--- config.mk ---
export PLATFORM = ihp-sg13g2
export DESIGN_NAME = imem_loader_flat
export DESIGN_NICKNAME = d
export VERILOG_FILES = /design/src/rtl/imem_loader_pkg.sv /design/src/rtl/imem_loader_if.sv /design/src/rtl/imem_loader.sv /design/src/flat_wrapper.sv
export SDC_FILE = /design/constraint.sdc
export NUM_CORES = 1
export LEC_CHECK = 0
export ABC_AREA = 0
export BUFFER_PORTS_ARGS = -buffer_cell sg13g2_buf_2
export CORE_ASPECT_RATIO = 1.75
export CORE_MARGIN = 17
export CORE_UTILIZATION = 43
export DETAILED_ROUTE_END_ITERATION = 8
export PLACE_DENSITY = 0.7
export SLEW_MARGIN = 20
export SYNTH_ARGS = -nofsm -noshare
export SYNTH_HDL_FRONTEND = slang
export SYNTH_SLANG_ARGS = --single-unit
--- constraint.sdc ---
create_clock -name clk -period 1.18 [get_ports clk]
set_input_delay 0 -clock clk [delete_from_list [all_inputs] [get_ports clk]]
set_output_delay 0 -clock clk [all_outputs]
set_load 0.05 [all_outputs]
--- src/rtl/imem_loader_pkg.sv ---
// rtl/imem_loader_pkg.sv - shared sizes and FSM state encoding for the instruction memory loader
package imem_loader_pkg;

   localparam int IMEM_DEPTH = 32;
   localparam int IMEM_AW    = 8;
   localparam int IMEM_DW    = 8;

   typedef enum logic [2:0] {
      IDLE,
      LEN,
      DATA,
      CSUM,
      ERR
   } state_t;

endpackage

--- src/rtl/imem_loader_if.sv ---
// rtl/imem_loader_if.sv - valid/ready byte stream carrying the framed program image
interface imem_loader_if #(
   parameter int DW = 8
) ();

   logic          in_valid;
   logic          in_ready;
   logic [DW-1:0] in_data;

   modport master (
      output in_valid,
      output in_data,
      input  in_ready
   );

   modport slave (
      input  in_valid,
      input  in_data,
      output in_ready
   );

endinterface

--- src/rtl/imem_loader.sv ---
// rtl/imem_loader.sv - framed byte-stream writer for the instruction RAM, holds the CPU while loading
// Optional checksum byte and compare enabled by defining IMEM_LOADER_CSUM_EN.
module imem_loader
   import imem_loader_pkg::*;
#(
   parameter int DEPTH = IMEM_DEPTH,
   parameter int AW    = IMEM_AW,
   parameter int DW    = IMEM_DW
) (
   input  logic          clk,
   input  logic          rst_n,
   input  logic          load_req,
   imem_loader_if.slave  in_bus,
   output logic          mem_we,
   output logic [AW-1:0] mem_addr,
   output logic [DW-1:0] mem_wdata,
   output logic          cpu_hold,
   output logic          done,
   output logic          err
);

   localparam logic [AW-1:0] ONE     = AW'(1);
   localparam logic [DW:0]   MAX_LEN = (DW+1)'(DEPTH);

   state_t        state_q, state_d;
   logic [AW-1:0] idx_q, idx_d;
   logic [AW-1:0] len_q, len_d;
`ifdef IMEM_LOADER_CSUM_EN
   logic [DW-1:0] sum_q, sum_d;
`endif

   logic          mem_we_d;
   logic [AW-1:0] mem_addr_d;
   logic [DW-1:0] mem_wdata_d;
   logic          done_d;

   logic          busy;
   logic          accept;
   logic          len_bad;
   logic          last_byte;

   assign busy            = (state_q == LEN) || (state_q == DATA) || (state_q == CSUM);
   assign in_bus.in_ready = busy && !load_req;
   assign accept          = in_bus.in_valid && in_bus.in_ready;
   assign len_bad         = (in_bus.in_data == '0) || ({1'b0, in_bus.in_data} > MAX_LEN);
   assign last_byte       = (idx_q == len_q - ONE);
   assign cpu_hold        = (state_q != IDLE);
   assign err             = (state_q == ERR);

   always_comb begin
      state_d     = state_q;
      idx_d       = idx_q;
      len_d       = len_q;
`ifdef IMEM_LOADER_CSUM_EN
      sum_d       = sum_q;
`endif
      mem_we_d    = 1'b0;
      mem_addr_d  = mem_addr;
      mem_wdata_d = mem_wdata;
      done_d      = 1'b0;

      // A load request restarts from any state and wins over a coincident byte.
      if (load_req) begin
         state_d = LEN;
         idx_d   = '0;
`ifdef IMEM_LOADER_CSUM_EN
         sum_d   = '0;
`endif
      end else if (accept) begin
         case (state_q)
            LEN: begin
               if (len_bad) begin
                  state_d = ERR;
               end else begin
                  len_d   = AW'(in_bus.in_data);
                  state_d = DATA;
               end
            end
            DATA: begin
               mem_we_d    = 1'b1;
               mem_addr_d  = idx_q;
               mem_wdata_d = in_bus.in_data;
               idx_d       = idx_q + ONE;
`ifdef IMEM_LOADER_CSUM_EN
               sum_d       = sum_q + in_bus.in_data;
               if (last_byte) begin
                  state_d = CSUM;
               end
`else
               if (last_byte) begin
                  state_d = IDLE;
                  done_d  = 1'b1;
               end
`endif
            end
`ifdef IMEM_LOADER_CSUM_EN
            CSUM: begin
               if (in_bus.in_data == sum_q) begin
                  state_d = IDLE;
                  done_d  = 1'b1;
               end else begin
                  state_d = ERR;
               end
            end
`endif
            default: begin
               state_d = state_q;
            end
         endcase
      end
   end

   always_ff @(posedge clk or negedge rst_n) begin
      if (!rst_n) begin
         state_q   <= IDLE;
         idx_q     <= '0;
         len_q     <= '0;
`ifdef IMEM_LOADER_CSUM_EN
         sum_q     <= '0;
`endif
         mem_we    <= 1'b0;
         mem_addr  <= '0;
         mem_wdata <= '0;
         done      <= 1'b0;
      end else begin
         state_q   <= state_d;
         idx_q     <= idx_d;
         len_q     <= len_d;
`ifdef IMEM_LOADER_CSUM_EN
         sum_q     <= sum_d;
`endif
         mem_we    <= mem_we_d;
         mem_addr  <= mem_addr_d;
         mem_wdata <= mem_wdata_d;
         done      <= done_d;
      end
   end

endmodule
--- src/flat_wrapper.sv ---
// flat-port wrapper written by rule: the top's interface ports become plain ports
module imem_loader_flat import imem_loader_pkg::*;
#(
   parameter int DEPTH = IMEM_DEPTH,
   parameter int AW    = IMEM_AW,
   parameter int DW    = IMEM_DW
)
  (clk, rst_n, load_req, mem_we, mem_addr, mem_wdata, cpu_hold, done, err, in_bus_in_valid, in_bus_in_data, in_bus_in_ready);
  imem_loader_if #(.DW(DW)) in_bus_i ();
  input  logic clk;
  input  logic rst_n;
  input  logic load_req;
  output logic mem_we;
  output logic [AW-1:0] mem_addr;
  output logic [DW-1:0] mem_wdata;
  output logic cpu_hold;
  output logic done;
  output logic err;
  input wire logic [$bits(in_bus_i.in_valid)-1:0] in_bus_in_valid;
  input wire logic [$bits(in_bus_i.in_data)-1:0] in_bus_in_data;
  output wire logic [$bits(in_bus_i.in_ready)-1:0] in_bus_in_ready;
  assign in_bus_i.in_valid = in_bus_in_valid;
  assign in_bus_i.in_data = in_bus_in_data;
  assign in_bus_in_ready = in_bus_i.in_ready;
  imem_loader #(.DEPTH(DEPTH), .AW(AW), .DW(DW)) u_core (.clk(clk), .rst_n(rst_n), .load_req(load_req), .in_bus(in_bus_i), .mem_we(mem_we), .mem_addr(mem_addr), .mem_wdata(mem_wdata), .cpu_hold(cpu_hold), .done(done), .err(err));
endmodule
==> results of run 1 <==
## logic make-up (layout without fill, tap and decap cells)
logic type / after synthesis / after routing / synth area share [%]
buf+inv: 9 / 87 / 1.98
compound gates: 10 / 10 / 3.14
flops: 37 / 37 / 58.1
xor+xnor: 14 / 14 / 6.51
mux: 22 / 22 / 12.8
simple gates: 58 / 58 / 17.4
## what timing repair did
action / CTS / global route
hold endpoints to repair: 19 / 4
endpoints found under the setup margin: 2 / 11
pin swaps: 6 / 5
gates cloned: 0 / 0
gates resized for setup: 0 / 6
setup buffers: 3 / 2
## registers in the layout, summed over array words and instances, names as in the netlist
name,count
u_core.len_q,8
u_core.mem_wdata,8
u_core.done,1
u_core.mem_we,1
u_core.idx_q,8
u_core.mem_addr,8
u_core.state_q,3
## synthesized netlist by cell type, types with 2 or more instances
| cell type | count | share of area, % |
|---|---|---|
| nand2b_1 | 2 | 0.58 |
| xor2_1 | 7 | 3.3 |
| nand3_1 | 3 | 0.87 |
| nor2b_1 | 5 | 1.5 |
| o21ai_1 | 5 | 1.5 |
| mux2_1 | 21 | 12 |
| inv_1 | 5 | 0.87 |
| dfrbpq_1 | 37 | 58 |
| nand3b_1 | 3 | 1.2 |
| a21oi_1 | 3 | 0.87 |
| and2_1 | 5 | 1.5 |
| nand2_1 | 4 | 0.93 |
| buf_2 | 3 | 0.87 |
| nor4_1 | 5 | 1.7 |
| xnor2_1 | 7 | 3.3 |
| nor2_1 | 19 | 4.4 |
| nor3_1 | 4 | 1.2 |
## through the flow
step | std cells | setup WS [ps] | cell area, µm² | util, % | setup TNS [ps]
CTS | 226 | -15.6 | 3880 | 55.4 | -25.2
floorplan | 150 | 0.00722 | 3120 | - | 0
detailed placement | 202 | -39.5 | 3560 | 50.9 | -60.9
global route | 228 | -109 | 3910 | 55.8 | -238
finish | 228 | -46.7 | 3910 | 55.8 | -82.7
global placement | 202 | 10.2 | 3560 | 50.9 | 0
## metal layers
| layer | GRT usage [%] | vias up | wire length (µm) |
|---|---|---|---|
| Metal1 | - | 710 | - |
| Metal2 | 17.1 | 627 | 3300 |
| Metal3 | 8.37 | 51 | 2180 |
| Metal4 | 0.299 | 0 | 422 |
| Metal5 | 0 | - | 0 |
## layout by cell type, fill, tap and decap left out, types with 4 or more instances in the layout
cell	instances
and2_1	4
buf_1	22
buf_2	39
buf_4	9
dfrbpq_1	35
dlygate4sd3_1	9
inv_1	8
mux2_1	21
nand2_1	4
nor2_1	19
nor2b_1	5
nor4_1	5
o21ai_1	5
xnor2_1	7
xor2_1	7
## layout make-up
cell class	count	area (µm²)	area share (%)
clock buffer	9	131	3.34
clock inverter	3	16.3	0.418
inverter	5	27.2	0.697
multi-input combinational	104	1260	32.1
sequential	37	1820	46.5
timing repair buffer	70	660	16.9
## power groups by stage
| stage | clock network, W | logic (W) | registers [W] |
|---|---|---|---|
| after detailed placement | 0 | 0.000323 | 0.00182 |
| after floorplan | 0 | 0.000180 | 0.00184 |
| final | 0.000572 | 0.000368 | 0.00180 |
| after CTS | 0.000589 | 0.000357 | 0.00180 |
| after global routing | 0.000639 | 0.000403 | 0.00181 |
| after global placement | 0 | 0.000305 | 0.00182 |
## worst max-delay path by stage
stage                                         end  slack, ps
global placement      u_core.len_q[0]$_DFFE_PN0P_         10
finish              u_core.state_q[1]$_DFFE_PN0P_        -50
detailed placement  u_core.state_q[1]$_DFFE_PN0P_        -40
global route        u_core.state_q[1]$_DFFE_PN0P_       -110
floorplan                   u_core.done$_DFF_PN0_      0.007
CTS                 u_core.state_q[1]$_DFFE_PN0P_        -20
==> metrics.md, run 1 <==
| Metric | Value |
|---|---|
| Status | finished with violations |
| Violated checks | hold timing, setup timing |
| Synth Area per Inst | 20.8 µm² |
| Sequential area share after synthesis | 58.1% |
| Peak supply drop | approximately 0.005 V |
| CP bufs+invs | 1 |
| Number of antenna violations at the first check in global routing | 0 |
| Hold buffer count at cts | 9 |
| CTS Buf Count | 9 |
| Post-Syn Nets | between 150 and 200 |
| Final setup viols | 2 |
| Critical Path Stages | 7 |
| Die X | 98.4 µm |
| PnR worst setup slack | -46.7 ps |
| Net total in the final layout | 239 |
| Leak | 212 nW |
| IO buf count | 32 |
| Tightest Pin Transition | 229 ps |
| Element type at the critical path end | register |
| Starting utilization of the core area | 44.6% |
| Area of the core | ~0.0070 mm² |
| Internal | ~0.0022 W |
| DRT antenna net count | 0 |
| Worst rel slew slack | 90.9% |
| Clock power share | 20.9% |
| CTS tree | built |
| Vias in the first global route | 1,399 |
| Final hold slack | -40.6 ps |
| Worst-Skew Late Latency | 220 ps |
| Fill cells | between 300 and 400 |
| Fin crit share | 104% |
| Total track usage | 6.21% |
| Synthesized instance count | 150 |
| Grt total ovfl | 0 |
| Post-synth cell types | 29 |
| CP top delay family | simple AND/OR/NAND/NOR gates |
| CP max-delay cell | or4_2 |
| Routed WL | between 5000 and 6000 µm |
| Fin Clk Skew | 3.25 ps |
| Largest net degree at the start of global routing | 9 |
| Combinational Power Share | 13.4% |
| Flops & latches, synth | 37 |
| Worst r2r dst | u_core.state_q[1]$_DFFE_PN0P_ |
| First-pass GRT wire length | 9240 µm |
| Worst Path Arrival | 1330 ps |
| Pwr Density | 702 mW/mm² |
| Worst R2R Path Depth | 7 |
| Switching share of power | 18.3% |
| Post-route minimum period | 1230 ps |
| Critical Path Start Type | register |
| Cells on Worst Hold Path | 2 |
| WL/cell | between 20 and 30 µm |
| Initial DRC count | roughly 130 |
| CP max FO | 4 |
| Area delta synth->final | 25.2% |
| Placer Congestion | 0.524 |
| Fmax | 0.815 GHz |
| Max cap viols | 0 |
| DIE HEIGHT | 147 µm |
| Rows | 29 |
| Via count | 1,388 |
| Worst min path class | primary input to register |
| Pwr Total | 0.00274 W |
| Ant diodes | 0 |
| Worst EP required | 1280 ps |
| CTS max path bufs | 2 |
| Top-level port count | 33 |
| Die ar. | 0.0144 mm² |
| Reg-to-Reg Start | u_core.len_q[1]$_DFFE_PN0P_ |
| Residual DRC | 0 |
| Critical path's largest stage delay | 260 ps |
| Detailed Place HPWL | 4470 µm |
| Flop pwr share | around two thirds |
| Root buf cell | buf_4 |
| Hold_sp | load_req |
| DR pass1 iterations | 4 |
| Tap Count | 0 |
| Crit path from | u_core.len_q[1]$_DFFE_PN0P_ |
| Share of layout cells above drive strength 1 | 25.0% |
| Cell area after synthesis | 0.00312 mm² |
| Flop2flop setup slack | -50 ps |
| Worst Setup Path Type | register to register |
| Worst Hold End | u_core.idx_q[3]$_DFFE_PN0P_ |
| Clock tree sinks | 37 |
| DR vias/cell | between 6 and 7 |
| Max-fanout violation count | 0 |
| Main flop type after synthesis | dfrbpq_1 |
| Slew Limit Fails | 0 |
| NetSw | 0.000501 W |
| Cell breakdown of the critical path | or4_2, buf_2, xor2_1, a221oi_1, or4_1, o21ai_1, a21oi_1 |
| Hold Fails Final Rpt | 4 |
| CTS H-tree lvls | 3 |
| RSZ-0062 raised after global routing | yes |
| Clock-pin slew on the worst setup and hold paths | 40 ps |
| Yosys warns | 1 |
Power figures use the tool's default switching activity.
==> run 2: changes to the inputs <==
Settings changed: CELL_PAD_IN_SITES_DETAIL_PLACEMENT set to 1, CELL_PAD_IN_SITES_GLOBAL_PLACEMENT set to 1, CORE_UTILIZATION 43 to 41, PLACE_DENSITY 0.7 to 0.79.
==> metrics.md, run 2 (synthesis gave the netlist of run 1 again) <==
| Metric | Value |
|---|---|
| Worst Setup Path Type | register to register (unchanged) |
| Clock-pin slew on the worst setup and hold paths | 40 ps (about the same) |
| RSZ-0062 raised after global routing | yes (unchanged) |
| DR pass1 iterations | 4 (unchanged) |
| DIE HEIGHT | 149 µm (was 147 µm) |
| Element type at the critical path end | register (unchanged) |
| Clock tree sinks | 37 (unchanged) |
| Root buf cell | buf_4 (unchanged) |
| CTS max path bufs | 2 (unchanged) |
| CTS H-tree lvls | 3 (unchanged) |
| DR vias/cell | 5.78 (was 6.09) |
| CTS Buf Count | 9 (unchanged) |
| Die ar. | 0.0149 mm² (was 0.0144 mm²) |
| Starting utilization of the core area | 42.2% (was 44.6%) |
| CTS tree | built (unchanged) |
| Placer Congestion | 0.504 (was 0.524) |
| CP max-delay cell | or4_2 (unchanged) |
| Ant diodes | 0 (unchanged) |
| CP max FO | 4 (unchanged) |
| Area delta synth->final | 27.7% (was 25.2%) |
| Cell breakdown of the critical path | or4_2, buf_2, xor2_1, a221oi_1, or4_1, o21ai_1, a21oi_1 (unchanged) |
| PnR worst setup slack | -22.7 ps (was -46.7 ps) |
| First-pass GRT wire length | 9680 µm (was 9240 µm) |
| Rows | 30 (was 29) |
| Final setup viols | 2 (unchanged) |
| Post-route minimum period | 1200 ps (was 1230 ps) |
| Worst min path class | primary input to register (unchanged) |
| Fill cells | 495 (was 391) |
| Fin Clk Skew | 5.72 ps (was 3.25 ps) |
| Die X | 100 µm (was 98.4 µm) |
| Largest net degree at the start of global routing | 9 (unchanged) |
| Hold Fails Final Rpt | 0 (was 4) |
| WL/cell | 26.5 µm (was 25.9 µm) |
| Max-fanout violation count | 0 (unchanged) |
| Status | finished with violations (unchanged) |
| Vias in the first global route | 1,460 (was 1,399) |
| Total track usage | 6.20% (was 6.21%) |
| Final hold slack | 94.9 ps (was -40.6 ps) |
| Worst-Skew Late Latency | 220 ps (about the same) |
| Top-level port count | 33 (unchanged) |
| Leak | 211 nW (was 212 nW) |
| Share of layout cells above drive strength 1 | 25.3% (was 25.0%) |
| Most frequent cells in the layout | buf_2, dfrbpq_1, buf_1 (unchanged) |
| Fmax | 0.831 GHz (was 0.815 GHz) |
| Utilization after layout | 53.8% (was 55.8%) |
| Critical Path Start Type | register (unchanged) |
| DRT antenna net count | 0 (unchanged) |
| IO buf count | 32 (unchanged) |
| Worst Path Arrival | 1300 ps (was 1330 ps) |
| Detailed Place HPWL | 4700 µm (was 4470 µm) |
| Tap Count | 0 (unchanged) |
| Violated checks | setup timing (was hold timing, setup timing) |
| Pwr Density | 694 mW/mm² (was 702 mW/mm²) |
| Worst EP required | 1280 ps (about the same) |
| Placed Area | 0.00358 mm² (was 0.00356 mm²) |
| Critical path's largest stage delay | 250 ps (was 260 ps) |
| Slew Limit Fails | 0 (unchanged) |
| Finished Cell Area | 0.00399 mm² (was 0.00391 mm²) |
| Place WS | -24.0 ps (was -39.5 ps) |
| Fin crit share | 102% (was 104%) |
| Area of the core | 0.00740 mm² (was 0.00700 mm²) |
| Number of antenna violations at the first check in global routing | 0 (unchanged) |
| Most common cell after layout, fill and taps aside | buf_2 (unchanged) |
| Net total in the final layout | 240 (was 239) |
| Worst rel slew slack | 91.2% (was 90.9%) |
| Initial DRC count | 87 (was 131) |
| Tightest Pin Transition | 220 ps (was 229 ps) |
| Residual DRC | 0 (unchanged) |
| Grt total ovfl | 0 (unchanged) |
| Max cap viols | 0 (unchanged) |
| Via count | 1,347 (was 1,388) |
| Peak supply drop | 0.00460 V (was 0.00508 V) |
| Routed WL | 6160 µm (was 5910 µm) |
==> run 2: cell count changes in the layout (fill, tap and decap cells not counted), sizes merged <==
cell	previous run	this run
buf	70	74
dlygate4sd3	9	10
==> run 2: where the power goes <==
group / switching, W / internal [W] / total (W)
Clock: 0.000283 / 0.000325 / 0.000608
Combinational: 0.000184 / 0.000170 / 0.000355
Sequential: 0.0000297 / 0.00177 / 0.00180
Total: 0.000497 / 0.00227 / 0.00277
==> run 2: critical path, delay by kind of cell (launching register included) <==
family | cells | cell delay, ps
AO/OA/AOI/OAI | 3 | 280
XOR/XNOR | 1 | 90
flip-flops | 1 | 180
buffers and inverters | 1 | 110
AND/OR/NAND/NOR | 2 | 430
==> run 2: final cells by class <==
type	count	area (µm²)	area share, %
sequential	37	1820	45.6
clock inverter	3	16.3	0.410
timing repair buffer	71	702	17.6
multi-input combinational	104	1260	31.7
inverter	5	27.2	0.683
clock buffer	13	160	4.01
==> run 2: stage by stage <==
stage                     setup TNS, ps  total power [W]  cells
after global routing               -286          0.00286    233
final                             -24.0          0.00277    233
after floorplan                       0          0.00202    150
after CTS                         -11.8          0.00277    229
after global placement                0          0.00212    204
after detailed placement          -31.0          0.00214    204
==> run 2: final timing paths <==
check	cells past startpoint	end	slack, ps	from
max	7	u_core.state_q[1]$_DFFE_PN0P_	-20	u_core.len_q[0]$_DFFE_PN0P_
min	3	u_core.state_q[1]$_DFFE_PN0P_	90	load_req
max reg2reg	7	u_core.state_q[1]$_DFFE_PN0P_	-20	u_core.len_q[0]$_DFFE_PN0P_
min reg2reg	1	u_core.len_q[7]$_DFFE_PN0P_	280	u_core.len_q[7]$_DFFE_PN0P_
max in group asynchronous	2	u_core.idx_q[4]$_DFFE_PN0P_	890	rst_n
min in group asynchronous	2	u_core.len_q[3]$_DFFE_PN0P_	160	rst_n
==> run 2: per-layer routing <==
metal / routed length (µm) / vias up / share of wire [%] / track usage, %
Metal5: 0 / - / 0 / 0
Metal4: 115 / 0 / 1.9 / 0
Metal3: 2220 / 15 / 36 / 8.26
Metal2: 3830 / 623 / 62 / 17.5
Metal1: - / 709 / - / -
==> run 2: what timing repair did <==
| item | in CTS | in global routing |
|---|---|---|
| pin swaps | 1 | 3 |
| hold buffers | 9 | 1 |
| setup buffers | 0 | 3 |
| endpoints found under the setup margin | 2 | 10 |
| gates resized for setup | 1 | 8 |
| hold endpoints to repair | 17 | 1 |
==> run 3: changes to the inputs <==
Settings changed: ABC_AREA 0 to 1, CORE_UTILIZATION 41 to 40, PLACE_DENSITY 0.79 to 0.8.
==> metrics.md, run 3 <==
| Metric | Value |
|---|---|
| Critical Path Start Type | register (unchanged) |
| WL/cell | 26.7 µm (was 26.5 µm) |
| Cell area after synthesis | 0.00325 mm² (was 0.00312 mm²) |
| IO buf count | 32 (unchanged) |
| CTS max path bufs | 2 (unchanged) |
| Compound-cell area share of the yosys netlist | 5.98% (was 3.14%) |
| Post-Syn Nets | 215 (was 162) |
| Total track usage | 6.69% (was 6.20%) |
| Detailed Place HPWL | 5050 µm (was 4700 µm) |
| Final setup viols | 7 (was 2) |
| Place WS | -46.3 ps (was -24.0 ps) |
| Reg-to-Reg Start | u_core.len_q[0]$_DFFE_PN0P_ (unchanged) |
| Fmax | 0.749 GHz (was 0.831 GHz) |
| Initial DRC count | 89 (was 87) |
| Xor and xnor area share after synthesis | 2.68% (was 6.51%) |
| Net total in the final layout | 303 (was 240) |
| Combinational Power Share | 12.2% (was 12.8%) |
| DIE HEIGHT | 153 µm (was 149 µm) |
| GR Util Metal2 | 21.1% (was 17.5%) |
| CP max FO | 5 (was 4) |
| Flop pwr share | 64.9% (was 65.2%) |
| Fin Clk Skew | 14.1 ps (was 5.72 ps) |
| Worst Path Arrival | 1450 ps (was 1300 ps) |
| Tap Count | 0 (unchanged) |
| Placed Area | 0.00366 mm² (was 0.00358 mm²) |
| Number of antenna violations at the first check in global routing | 0 (unchanged) |
| Slew Limit Fails | 0 (unchanged) |
| Top-level port count | 33 (unchanged) |
| Metal3 Resource Use GR | 7.60% (was 8.26%) |
| Die ar. | 0.0156 mm² (was 0.0149 mm²) |
| Starting utilization of the core area | 41.0% (was 42.2%) |
| Placed Instances | 250 (was 204) |
| CTS tree | built (unchanged) |
| DR pass1 iterations | 4 (unchanged) |
| Worst rel slew slack | 89.6% (was 91.2%) |
| DRT antenna net count | 0 (unchanged) |
| Die X | 102 µm (was 100 µm) |
| Area delta synth->final | 32.5% (was 27.7%) |
| RSZ-0062 raised after global routing | yes (unchanged) |
| Routed WL | 7910 µm (was 6160 µm) |
| Synth Area per Inst | 16.0 µm² (was 20.8 µm²) |
| Clock power share | 22.9% (was 22.0%) |
| DR vias/cell | 5.60 (was 5.78) |
| Fill cells | 561 (was 495) |
| Pwr Total | 0.00283 W (was 0.00277 W) |
| Clock tree sinks | 37 (unchanged) |
| Peak supply drop | 0.00781 V (was 0.00460 V) |
| First-pass GRT wire length | 11,000 µm (was 9680 µm) |
| Placer Congestion | 0.460 (was 0.504) |
| Tightest Pin Transition | 261 ps (was 220 ps) |
| Fin crit share | 113% (was 102%) |
| Clock-pin slew on the worst setup and hold paths | 50 ps (was 40 ps) |
| Grt peak-use layer | Metal2 (unchanged) |
| Share of layout cells above drive strength 1 | 32.1% (was 25.3%) |
| NetSw | 0.000581 W (was 0.000497 W) |
| Post-synth cell types | 24 (was 29) |
| Mux share of post-synthesis cell area | 2.79% (was 12.8%) |
| Main flop type after synthesis | dfrbpq_1 (unchanged) |
| Rows | 31 (was 30) |
| Max cap viols | 0 (unchanged) |
| Area of the core | 0.00793 mm² (was 0.00740 mm²) |
| Finished Cell Area | 0.00430 mm² (was 0.00399 mm²) |
| Largest net degree at the start of global routing | 9 (unchanged) |
| Residual DRC | 0 (unchanged) |
| Element type at the critical path end | register (unchanged) |
| Post-synth top area cell | dfrbpq_1 (unchanged) |
| Largest family of logic cells by synthesized area | simple AND/OR/NAND/NOR gates (unchanged) |
| Most frequent cell after synthesis | nand2_1 (was dfrbpq_1) |
| Worst R2R Path Depth | 11 (was 7) |
| Worst Setup Path Type | register to register (unchanged) |
| Synthesized instance count | 203 (was 150) |
| Switching share of power | 20.6% (was 18.0%) |
| Flops & latches, synth | 37 (unchanged) |
| Grt total ovfl | 0 (unchanged) |
| Violated checks | setup timing (unchanged) |
| Worst-Skew Late Latency | 240 ps (was 220 ps) |
| Synth area leaders | dfrbpq_1, nand2_1, o21ai_1 (was dfrbpq_1, mux2_1, nor2_1) |
| Simple-gate area share of the yosys netlist | 26.9% (was 17.4%) |
| CTS Buf Count | 9 (unchanged) |
| Synth cell count leaders | nand2_1, dfrbpq_1, inv_1 (was dfrbpq_1, mux2_1, nor2_1) |
| Max-fanout violation count | 0 (unchanged) |
| Yosys warns | 1 (unchanged) |
| Post-route minimum period | 1340 ps (was 1200 ps) |
| Worst EP required | 1300 ps (was 1280 ps) |
| Yosys top cell area share | 55.8% (was 58.1%) |
| Leak | 218 nW (was 211 nW) |
| Non-Filler Instances | 296 (was 233) |
| Root buf cell | buf_4 (unchanged) |
| Global-route track usage on Metal4 | 0% (unchanged) |
| Sequential area share after synthesis | 55.8% (was 58.1%) |
| Internal | 0.00225 W (was 0.00227 W) |
| CTS H-tree lvls | 3 (unchanged) |
| Status | finished with violations (unchanged) |
| Utilization after layout | 54.2% (was 53.8%) |
| Via count | 1,657 (was 1,347) |
| Vias in the first global route | 1,629 (was 1,460) |
| Most common cell after layout, fill and taps aside | buf_2 (unchanged) |
| Most frequent cells in the layout | buf_2, nand2_1, dfrbpq_1 (was buf_2, dfrbpq_1, buf_1) |
| Pwr Density | 657 mW/mm² (was 694 mW/mm²) |
| Worst min path class | primary input to async pin (was primary input to register) |
| Hold Fails Final Rpt | 0 (unchanged) |
| Ant diodes | 0 (unchanged) |
| PnR worst setup slack | -155 ps (was -22.7 ps) |
| Crit path from | u_core.len_q[0]$_DFFE_PN0P_ (unchanged) |
==> run 3: cell count changes after synthesis, sizes merged, moves of 3 or more <==
| cell | before | now |
|---|---|---|
| inv | 5 | 24 |
| xor2 | 7 | 1 |
| o21ai | 5 | 18 |
| nand3 | 3 | 10 |
| nor3 | 4 | 11 |
| nand2 | 4 | 52 |
| nor4 | 6 | 1 |
| nand3b | 3 | 0 |
| mux2 | 22 | 5 |
| nor2 | 19 | 22 |
==> run 3: critical path: stages, from the launching register on <==
cell and delay, ps:
dfrbpq_2 200, nor2_2 110, nand4_1 110, buf_2 130, nor3_1 160, a21oi_1 110
nor2_2 80, nand2_2 60, nand2_2 50, nand2_2 80, nand2_1 50, nand2_1 70
==> run 3: path summary, 6_finish.rpt <==
kind / endpoint / slack [ps]
worst max-delay path: u_core.state_q[2]$_DFFE_PN0P_ / -160
worst min register to register: u_core.len_q[7]$_DFFE_PN0P_ / 290
max in group asynchronous: u_core.mem_addr[0]$_DFFE_PN0P_ / 810
min in group clk: u_core.idx_q[2]$_DFFE_PN0P_ / 110
worst max register to register: u_core.state_q[2]$_DFFE_PN0P_ / -160
worst min-delay path: u_core.mem_addr[1]$_DFFE_PN0P_ / 40
==> run 3: logic make-up after synthesis <==
family	after synthesis
simple gates	105
compound gates	21
flops	37
buf+inv	29
xor+xnor	6
mux	5
==> run 3: power by group through the flow <==
stage / Sequential (W) / Combinational [W] / Clock, W
detailed placement: 0.00184 / 0.000283 / 0
finish: 0.00183 / 0.000346 / 0.000647
global route: 0.00184 / 0.000380 / 0.000709
CTS: 0.00183 / 0.000312 / 0.000645
global placement: 0.00184 / 0.000272 / 0
floorplan: 0.00186 / 0.000163 / 0
==> run 3: what timing repair did <==
action | 4_1_cts | 5_1_grt
cloned | 0 | 0
pin swaps | 7 | 12
endpoints found under the setup margin | 4 | 27
setup buffers | 5 | 13
resized for setup | 4 | 31
hold buffers | 12 | 0
endpoints found under the hold margin | 15 | 0
==> run 3: final cells by class <==
type	instances	area [µm²]	share of cell area [%]
clock buffers	13	160	3.71
repair buffers	82	838	19.5
inverters	24	138	3.21
clock inverters	3	16.3	0.380
flip-flops and latches	37	1820	42.4
multi-input cells	137	1330	30.8
==> run 3: routing by layer <==
| metal | up-vias | routed length (µm) |
|---|---|---|
| Metal1 | 860 | - |
| Metal2 | 767 | 5190 |
| Metal3 | 30 | 2520 |
| Metal4 | 0 | 210 |
| Metal5 | - | 0 |
==> run 3: metrics by stage <==
step,hold WS (ps),TNS (ps)
after floorplan,92.7,-510
after global placement,181,0
after detailed placement,186,-124
after CTS,33.1,-27.4
after global routing,33.9,-1990
final,36.8,-600
